$ cat src/rtl/pe_acc.sv
// pe_acc: per-lane accumulator and output stage for the PE multiplier array.
//
// Sums a programmable number of product beats (acc_len, 0 treated as 1) per
// lane into ACC_W-bit wrapping accumulators.  At the end of each group the
// sums are saturated according to Data_type and presented on a valid/ready
// output.  acc_len and Data_type are latched on the first beat of a group.
//
// Optional feature macro: PE_ACC_OUTBUF_EN
//   undefined : result is held in OUT; no beats accepted until it drains.
//   defined   : result moves to a separate output register, the FSM returns
//               straight to IDLE, and accumulation continues while the
//               previous result waits.
//
// Ports:
//   clk          clock, rising edge
//   rst          synchronous reset, active low
//   Data_type    saturation mode (00: 8-bit, 01: 16-bit, 1x: none)
//   acc_len      beats per group
//   in_vld       product beat valid
//   in_rdy       block can accept a beat
//   mul_out_dat  product beat, lane i = [i*IN_W +: IN_W], signed
//   out_vld      result valid
//   out_rdy      downstream accepts the result
//   out_dat      results, lane i = [i*ACC_W +: ACC_W], signed
//   busy         group in progress or result pending
//
// state | meaning
// IDLE  | waiting for the first beat of a group
// ACC   | accumulating beats 2..len
// OUT   | result presented, waiting for out_rdy (unbuffered build only)

module pe_acc #(
    parameter int LANES = 16,
    parameter int IN_W  = 20,
    parameter int ACC_W = 32,
    parameter int CNT_W = 16
) (
    input  logic                     clk,
    input  logic                     rst,
    input  logic [1:0]               Data_type,
    input  logic [CNT_W-1:0]         acc_len,
    input  logic                     in_vld,
    output logic                     in_rdy,
    input  logic [LANES*IN_W-1:0]    mul_out_dat,
    output logic                     out_vld,
    input  logic                     out_rdy,
    output logic [LANES*ACC_W-1:0]   out_dat,
    output logic                     busy
);

    typedef enum logic [1:0] {
        IDLE = 2'd0,
        ACC  = 2'd1,
        OUT  = 2'd2
    } state_t;

    localparam logic signed [ACC_W-1:0] S8_MAX  = ACC_W'(127);
    localparam logic signed [ACC_W-1:0] S8_MIN  = -ACC_W'(128);
    localparam logic signed [ACC_W-1:0] S16_MAX = ACC_W'(32767);
    localparam logic signed [ACC_W-1:0] S16_MIN = -ACC_W'(32768);

    state_t state;
    state_t state_nxt;

    logic [CNT_W-1:0]       cnt;
    logic [CNT_W-1:0]       len_l;
    logic [CNT_W-1:0]       len_in;
    logic [1:0]             dt_l;
    logic [1:0]             dt_use;
    logic [LANES*ACC_W-1:0] acc;
    logic [LANES*ACC_W-1:0] sum_nxt;
    logic [LANES*ACC_W-1:0] sat_nxt;
    logic [LANES*ACC_W-1:0] res;
    logic                   accept;
    logic                   last_beat;
`ifdef PE_ACC_OUTBUF_EN
    logic                   res_vld;
`endif

    function automatic logic [ACC_W-1:0] saturate(input logic signed [ACC_W-1:0] v,
                                                  input logic [1:0] dt);
        logic [ACC_W-1:0] r;
        r = v;
        case (dt)
            2'b00: begin
                if (v > S8_MAX)       r = S8_MAX;
                else if (v < S8_MIN)  r = S8_MIN;
            end
            2'b01: begin
                if (v > S16_MAX)      r = S16_MAX;
                else if (v < S16_MIN) r = S16_MIN;
            end
            default: r = v;
        endcase
        return r;
    endfunction

    assign len_in = (acc_len == '0) ? CNT_W'(1) : acc_len;
    // The first beat of a group uses the live settings; later beats the latched ones.
    assign dt_use = (state == IDLE) ? Data_type : dt_l;
    assign accept = in_vld && in_rdy;

    always_comb begin
        last_beat = 1'b0;
        case (state)
            IDLE:    last_beat = (len_in == CNT_W'(1));
            ACC:     last_beat = (cnt == len_l - CNT_W'(1));
            default: last_beat = 1'b0;
        endcase
    end

    always_comb begin
        sum_nxt = '0;
        sat_nxt = '0;
        for (int i = 0; i < LANES; i++) begin
            logic [ACC_W-1:0] base;
            logic [ACC_W-1:0] ext;
            base = (state == IDLE) ? '0 : acc[i*ACC_W +: ACC_W];
            ext  = {{(ACC_W-IN_W){mul_out_dat[i*IN_W+IN_W-1]}}, mul_out_dat[i*IN_W +: IN_W]};
            sum_nxt[i*ACC_W +: ACC_W] = base + ext;
            sat_nxt[i*ACC_W +: ACC_W] = saturate(sum_nxt[i*ACC_W +: ACC_W], dt_use);
        end
    end

    always_ff @(posedge clk) begin
        if (!rst) state <= IDLE;
        else      state <= state_nxt;
    end

    always_comb begin
        state_nxt = state;
        in_rdy    = 1'b0;
        out_vld   = 1'b0;
        busy      = 1'b0;
`ifdef PE_ACC_OUTBUF_EN
        // Only a completing beat needs the output register free; the term is
        // combinational on out_rdy so a drain and a load can share a cycle.
        in_rdy  = rst && !(last_beat && res_vld && !out_rdy);
        out_vld = res_vld;
        busy    = (state != IDLE) || res_vld;
        case (state)
            IDLE:    if (accept) state_nxt = last_beat ? IDLE : ACC;
            ACC:     if (accept && last_beat) state_nxt = IDLE;
            default: state_nxt = IDLE;
        endcase
`else
        in_rdy  = rst && (state != OUT);
        out_vld = (state == OUT);
        busy    = (state != IDLE);
        case (state)
            IDLE:    if (accept) state_nxt = last_beat ? OUT : ACC;
            ACC:     if (accept && last_beat) state_nxt = OUT;
            OUT:     if (out_rdy) state_nxt = IDLE;
            default: state_nxt = IDLE;
        endcase
`endif
    end

    always_ff @(posedge clk) begin
        if (!rst) begin
            acc   <= '0;
            cnt   <= '0;
            len_l <= '0;
            dt_l  <= '0;
            res   <= '0;
`ifdef PE_ACC_OUTBUF_EN
            res_vld <= 1'b0;
`endif
        end else begin
            if (accept) begin
                acc <= sum_nxt;
                if (state == IDLE) begin
                    cnt   <= CNT_W'(1);
                    len_l <= len_in;
                    dt_l  <= Data_type;
                end else begin
                    cnt <= cnt + CNT_W'(1);
                end
                if (last_beat) res <= sat_nxt;
            end
`ifdef PE_ACC_OUTBUF_EN
            if (accept && last_beat) res_vld <= 1'b1;
            else if (out_rdy)        res_vld <= 1'b0;
`endif
        end
    end

    assign out_dat = res;

endmodule

$ cat config.mk
export PLATFORM = asap7
export DESIGN_NAME = pe_acc
export DESIGN_NICKNAME = d
export VERILOG_FILES = /design/src/rtl/pe_acc.sv
export SDC_FILE = /design/constraint.sdc
export NUM_CORES = 2
export LEC_CHECK = 0
export ABC_AREA = 1
export BUFFER_PORTS_ARGS = -buffer_cell BUFx2_ASAP7_75t_R
export CORE_MARGIN = 2
export CORE_UTILIZATION = 30
export CORNER = TC
export CTS_CLUSTER_SIZE = 10
export DETAILED_ROUTE_END_ITERATION = 12
export PLACE_DENSITY_LB_ADDON = 0.3
export SYNTH_ARGS = -nofsm -noshare
export SYNTH_HDL_FRONTEND = slang
export SYNTH_SLANG_ARGS = --single-unit
$ cat constraint.sdc
# times in ps, capacitances in fF
create_clock -name clk -period 710 [get_ports clk]
set_input_delay 35.5 -clock clk [delete_from_list [all_inputs] [get_ports clk]]
set_output_delay 35.5 -clock clk [all_outputs]
set_load 3 [all_outputs]
After elaboration in Yosys (flattened, before gate mapping)
Cells that the tools add are included.
{ "word_totals": {"regBits": 1060, "out_inout_bits": 515, "in_bits": 342} }
{ "op_classes": {"n_reduce_logical": 10, "n_mux": 105, "addsub": 18, "eq_ne": 9, "order_cmp": 64} }
{ "ops": {"columns": ["cell", "count"], "rows": [
  ["two-way mux 32 bit", 80],
  ["case mux 32 bit (2 select lines)", 16],
  ["adder 32 bit", 16],
  ["greater-than comparator 32 x 16 -> 1 bit (second input constant)", 16],
  ["greater-than comparator 32 x 8 -> 1 bit (second input constant)", 16],
  ["< comparator 32 x 16 -> 1 bit (second input constant)", 16],
  ["< comparator 32 x 8 -> 1 bit (second input constant)", 16],
  ["two-way mux 16 bit", 2],
  ["adder 16 x 1 -> 16 bit (second input constant)", 1],
  ["== test 16 x 1 -> 1 bit (second input constant)", 1],
  ["== test 16 bit", 1],
  ["logical NOT 16 bit", 1],
  ["subtractor 16 x 1 -> 16 bit (second input constant)", 1],
  ["two-way mux 2 bit", 5],
  ["!= test 2 bit (second input constant)", 3],
  ["case mux 2 bit (3 select lines)", 1],
  ["== test 2 x 1 -> 1 bit (second input constant)", 2],
  ["logical NOT 2 bit", 2],
  ["AND reduction 2 bit", 2],
  ["logical AND 1 bit", 3],
  ["AND reduction 3 bit", 1],
  ["== test 2 bit (second input constant)", 1],
  ["!= test 2 x 1 -> 1 bit (second input constant)", 1],
  ["case mux 1 bit (2 select lines)", 1],
  ["nonzero test 2 bit", 1]
]} }

Longest topological paths before layout
{ "depth": {"depth_word": 7, "mapped_depth": 25} }

Least setup slack after synthesis
OpenSTA, ideal clock, no wires.
{ "synth_path": {"path_type": "flip-flop to flip-flop", "from": "reg state[1]", "to": "reg res[327], in the netlist out_dat[327]", "stages_incl_launch_ff": 24, "slack_ps": 110.1, "setup_time_ps": 21.2, "t_arrival_ps": 578.6, "required_time_ps": 688.8, "synth_period_minus_slack_ps": 599.9, "n_path_buf": 4, "cell_sequence": "DFFHQNx1 -> BUFx12f -> BUFx12f -> BUFx12f -> BUFx12f -> AOI21x1 -> INVx1 -> FAx1 -> NAND2x1 -> AOI21x1 -> INVx1 -> NOR2x1 -> OAI21x1 -> INVx1 -> OAI21x1 -> NAND2x1 -> NOR2x1 -> NAND2x1 -> NOR2x1 -> NAND2x1 -> OAI21x1 -> OAI21x1 -> NOR2x2 -> AOI21x1"} }
{ "synth_via": {"elab_chain_cells": 7, "elab_cells_between_ends": 21, "classes_between": "1 x add/sub; 4 x order compare; 3 x eq/ne; 8 x mux; 5 x reduce/logical"} }
{ "synth_rtl": {"columns": ["item", "line_no", "text"], "rows": [
  ["from (decl)", "62", "state_t state;"],
  ["from (signal assigned)", "127", "else state <= state_nxt;"],
  ["logical NOT 2 bit", "100, 105, 118", null],
  ["two-way mux 32 bit", "118", "base = (state == IDLE) ? '0 : acc[i*ACC_W +: ACC_W];"],
  ["adder 32 bit", "120", "sum_nxt[i*ACC_W +: ACC_W] = base + ext;"],
  ["< comparator 32 x 16 -> 1 bit or < comparator 32 x 8 -> 1 bit (tied branches)", "91, 87", null],
  ["two-way mux 32 bit (on tied branches)", "91, 87", null],
  ["two-way mux 32 bit (on tied branches)", "90, 86", null],
  ["case mux 32 bit (2 select lines)", "84", "case (dt)"],
  ["to (signal assigned)", "179", "if (last_beat) res <= sat_nxt;"],
  ["to (decl)", "73", "logic [LANES*ACC_W-1:0] res;"]
]} }
Parallel ways exist; a longest one is shown, timed or not.
A chain may end at the register's enable or synchronous reset.

Worst setup path after layout
{ "layout_path": {"from": "reg state[1]", "to": "reg res[352], in the netlist out_dat[352]"} }
The elaborated chain is that of the path after synthesis.

==> impl_metrics.toml <==
[clock_tree]
cts-root-buf = "BUFx16f"
h-tree-depth = 3
clockBufferDepth = 4
cts.sinks = 1060
insertion_delay_ps = 148
clkTransAtPathRegs_ps = 12
numCtsBuffers = 120
cts_tree = "done"

[power_and_ir_drop]
p_sw_mw = 2.09
peakVddDrop_uv = 2340
combPwrFrac_pct = 30.4
finalPower_mw = 6.40
clock_power_share_pct = 39.0
p_int_mw = 4.31
switching_share_pct = 32.6
power_frac_seq_pct = 30.7
p_leak_nw = 1610
cellPowerDensity_mw_per_mm2 = 3520

[global_routing]
grt_util_all_layers_pct = 10.4
grt_max_degree = 92
first_global_vias = 116000
grt_overflow = 0
grt_pass1_wl_um = 76100

[synthesis]
synthTopCellsByArea = "DFFHQNx1 19%, AOI21x1 15%, NAND2x1 9.4%"
synthArstFlopShare_pct = 0
ys_types = 44
ys_ff_latch = 1060
syn_area_per_cell_sq_um = 0.113
ys.flop_type = "DFFHQNx1"
syn_nets = 14700
synth.top_cell.area_share_pct = 19.1
synthTopCellsByCount = "2225 x INVx1, 2142 x AOI21x1, 1735 x NAND2x1"
synthCells = 14300
yosysMostFrequentCell = "INVx1"
yosysTopAreaCell = "DFFHQNx1"
yosysSeqAreaShare_pct = 19.1
yosysWarnings = 1
syn-cell-area_sq_mm = 0.00162

[timing]
skew_ps = 28.0
setup_ws_ps = 12.0
slew_headroom_pct = 10.6
period_share_pct = 98.3
clock.fmax_mhz = 1430
worstMarginPinSlew_ps = 286
min_period_ps = 698
hold_viol_final = 0
hold-worst-slack_ps = 21.9
setup_viol = 0
slew_viol_final = 0
setup-tns-final_ps = 0
grt_setup_unrepaired = "yes"

[worst_setup_path]
cp_num_buf_inv = 7
startpoint_type = "flop"
cpMaxStageDelayCell = "DFFHQNx3"
crit_path_end_kind = "flop"
cp_max_fo = 24
max_stage_delay_ps = 75
regToRegStartpoint = "state[1]"
rr_worst_depth = 24
ff2ff_setup_slack_ps = 12
r2r-end = "out_dat[352]"
path_cells = "BUFx12f > BUFx12f > BUFx10 > AOI21x1 > BUFx3 > XOR2x2 > NOR2x1 > NAND2x1 > NOR2x1 > NAND2x1 > INVx1 > OAI21x1 > NAND3x1 > NAND2x1 > NOR2x1 > NAND2x1 > NOR2x1 > NAND2x1 > OAI21x1 > BUFx6f > OAI21x1 > AOI21x1 > AOI21x1 > BUFx2"
arrival_ps = 812
path_delay_family = "simple AND/OR/NAND/NOR gates"
cp_common_cell = "NAND2x1"
critPathKind = "reg2reg"
required_ps = 824

[drt]
wl_m4_um = 5010
drc_errors = 0
wire_per_inst_um = 3.19
drtPass1Iterations = 5
finalWirelength_um = 53900
drt_first_iter_violations = 1480
drtAntennaViolNets = 0
m2_length_um = 20900
routed_via_density = 7.74
num_vias = 131000
wl_m3_um = 26300

[final_layout]
n_fill_cell = 26300
area_delta_synth_final_pct = 12.4
diodes = 0
drive_gt1_share_pct = 27.4
fin_area_sq_mm = 0.00182
stdcell_count = 16900
nNetsFinal = 16400
finalCoreUtilization_pct = 33.9

[placed_design]
place_area_sq_mm = 0.00168
io_buffer_count = 856
place_ws_ps = -6.51
gp_congestion = 0.613
hpwlAfterDp_um = 43400
placed_cells = 15600

[floorplan]
die_w_um = 77.4
pin_count = 857
initial_core_util_pct = 30.1
fp.dieH_um = 77.4
die-area_sq_mm = 0.00600
row_count = 271
coreArea_sq_mm = 0.00537

[hold_path]
hold_class = "in2reg"
worstHoldStart = "mul_out_dat[43]"
worstHoldEndpoint = "acc[67]"
hold_depth = 5

[run]
cap_viol_max_count = 0

[status]
status = "completed"
==> timing repair <==
item,4_1_cts,5_1_grt
setup buffers,0,63
pin swaps,1,30
gates resized for setup,1,29
gates cloned,0,1
hold buffers,1047,0
endpoints found under the setup margin,8,123
hold endpoints to repair,676,0
==> worst reg2reg max path: cells and delay by family, from the launching register on <==
kind	cells	stage delay, ps
AOI/OAI and AO/OA	6	146
and+or+nand+nor	10	216
buffers and inverters	7	220
xor gates and xnor gates	1	26
DFF	1	75
==> registers in the layout, summed over array words and instances (netlist names) <==
register and count:
acc 512, dt_l 2, state 2, out_dat 512, cnt 16, len_l 16
==> power by group through the flow <==
stage               Clock (mW)  Combinational, mW  Sequential, mW
finish                    2.50               1.95            1.96
CTS                       2.53               1.94            1.96
global placement             0               1.80            2.01
detailed placement           0               1.81            2.01
global route              2.60               2.03            1.97
floorplan                    0               1.52            2.00
==> area by class of cell <==
type	instances	area (sq um)	share of cell area (%)
Multi-Input combinational cell	10400	1160	63.6
Sequential cell	1060	309	17.0
Timing Repair Buffer	2229	176	9.67
Inverter	2242	98.7	5.43
Clock buffer	140	53.3	2.93
Tap cell	815	23.8	1.31
Clock inverter	4	1.09	0.0601
==> worst max path at each step <==
stage                  start      endpoint  slack (ps)  cells past startpoint
floorplan           state[1]  out_dat[327]         110                     23
global placement    state[1]  out_dat[334]           3                     22
detailed placement  state[1]   out_dat[43]          -7                     10
CTS                 state[0]  out_dat[288]          11                     24
global route        state[1]  out_dat[258]         -19                     23
finish              state[1]  out_dat[352]          12                     24
==> routing by layer <==
metal	up-vias	track usage, %	share of wire (%)
M7	-	0	0
M6	4	0.0328	0.037
M5	8	1.88	3.1
M4	900	3.08	9.3
M3	5978	21.6	49
M2	73900	23.7	39
M1	50000	-	-
==> cell usage in the layout (no fill, tap or decap), drive strengths merged <==
master,count
AND2,186
AND3,155
AND4,29
AND5,3
AO21,664
AO31,2
AO32,148
AOI21,2142
AOI211,32
AOI22,1
AOI221,2
BUF,2369
CKINVDC,2
DFFHQN,1060
FA,8
INV,2244
MAJ,2
NAND2,1772
NAND3,147
NOR2,1654
NOR3,108
OA21,542
OA211,4
OAI21,1234
OAI22,356
OR2,25
OR3,24
OR4,18
OR5,2
XNOR2,257
XOR2,897
==> cell families (layout without fill, tap and decap cells) <==
kind of cell	count (synthesis)	in the layout	share of synthesized area [%]
AOI/OAI and AO/OA	5126	5127	36.1
and+or+nand+nor	4123	4123	23.8
buffers and inverters	2843	4615	9.48
xor gates and xnor gates	1154	1154	11.4
DFF	1060	1060	19.1
adders and majority gates	10	10	0.117
No activity file was read; power rests on OpenSTA's default activity.
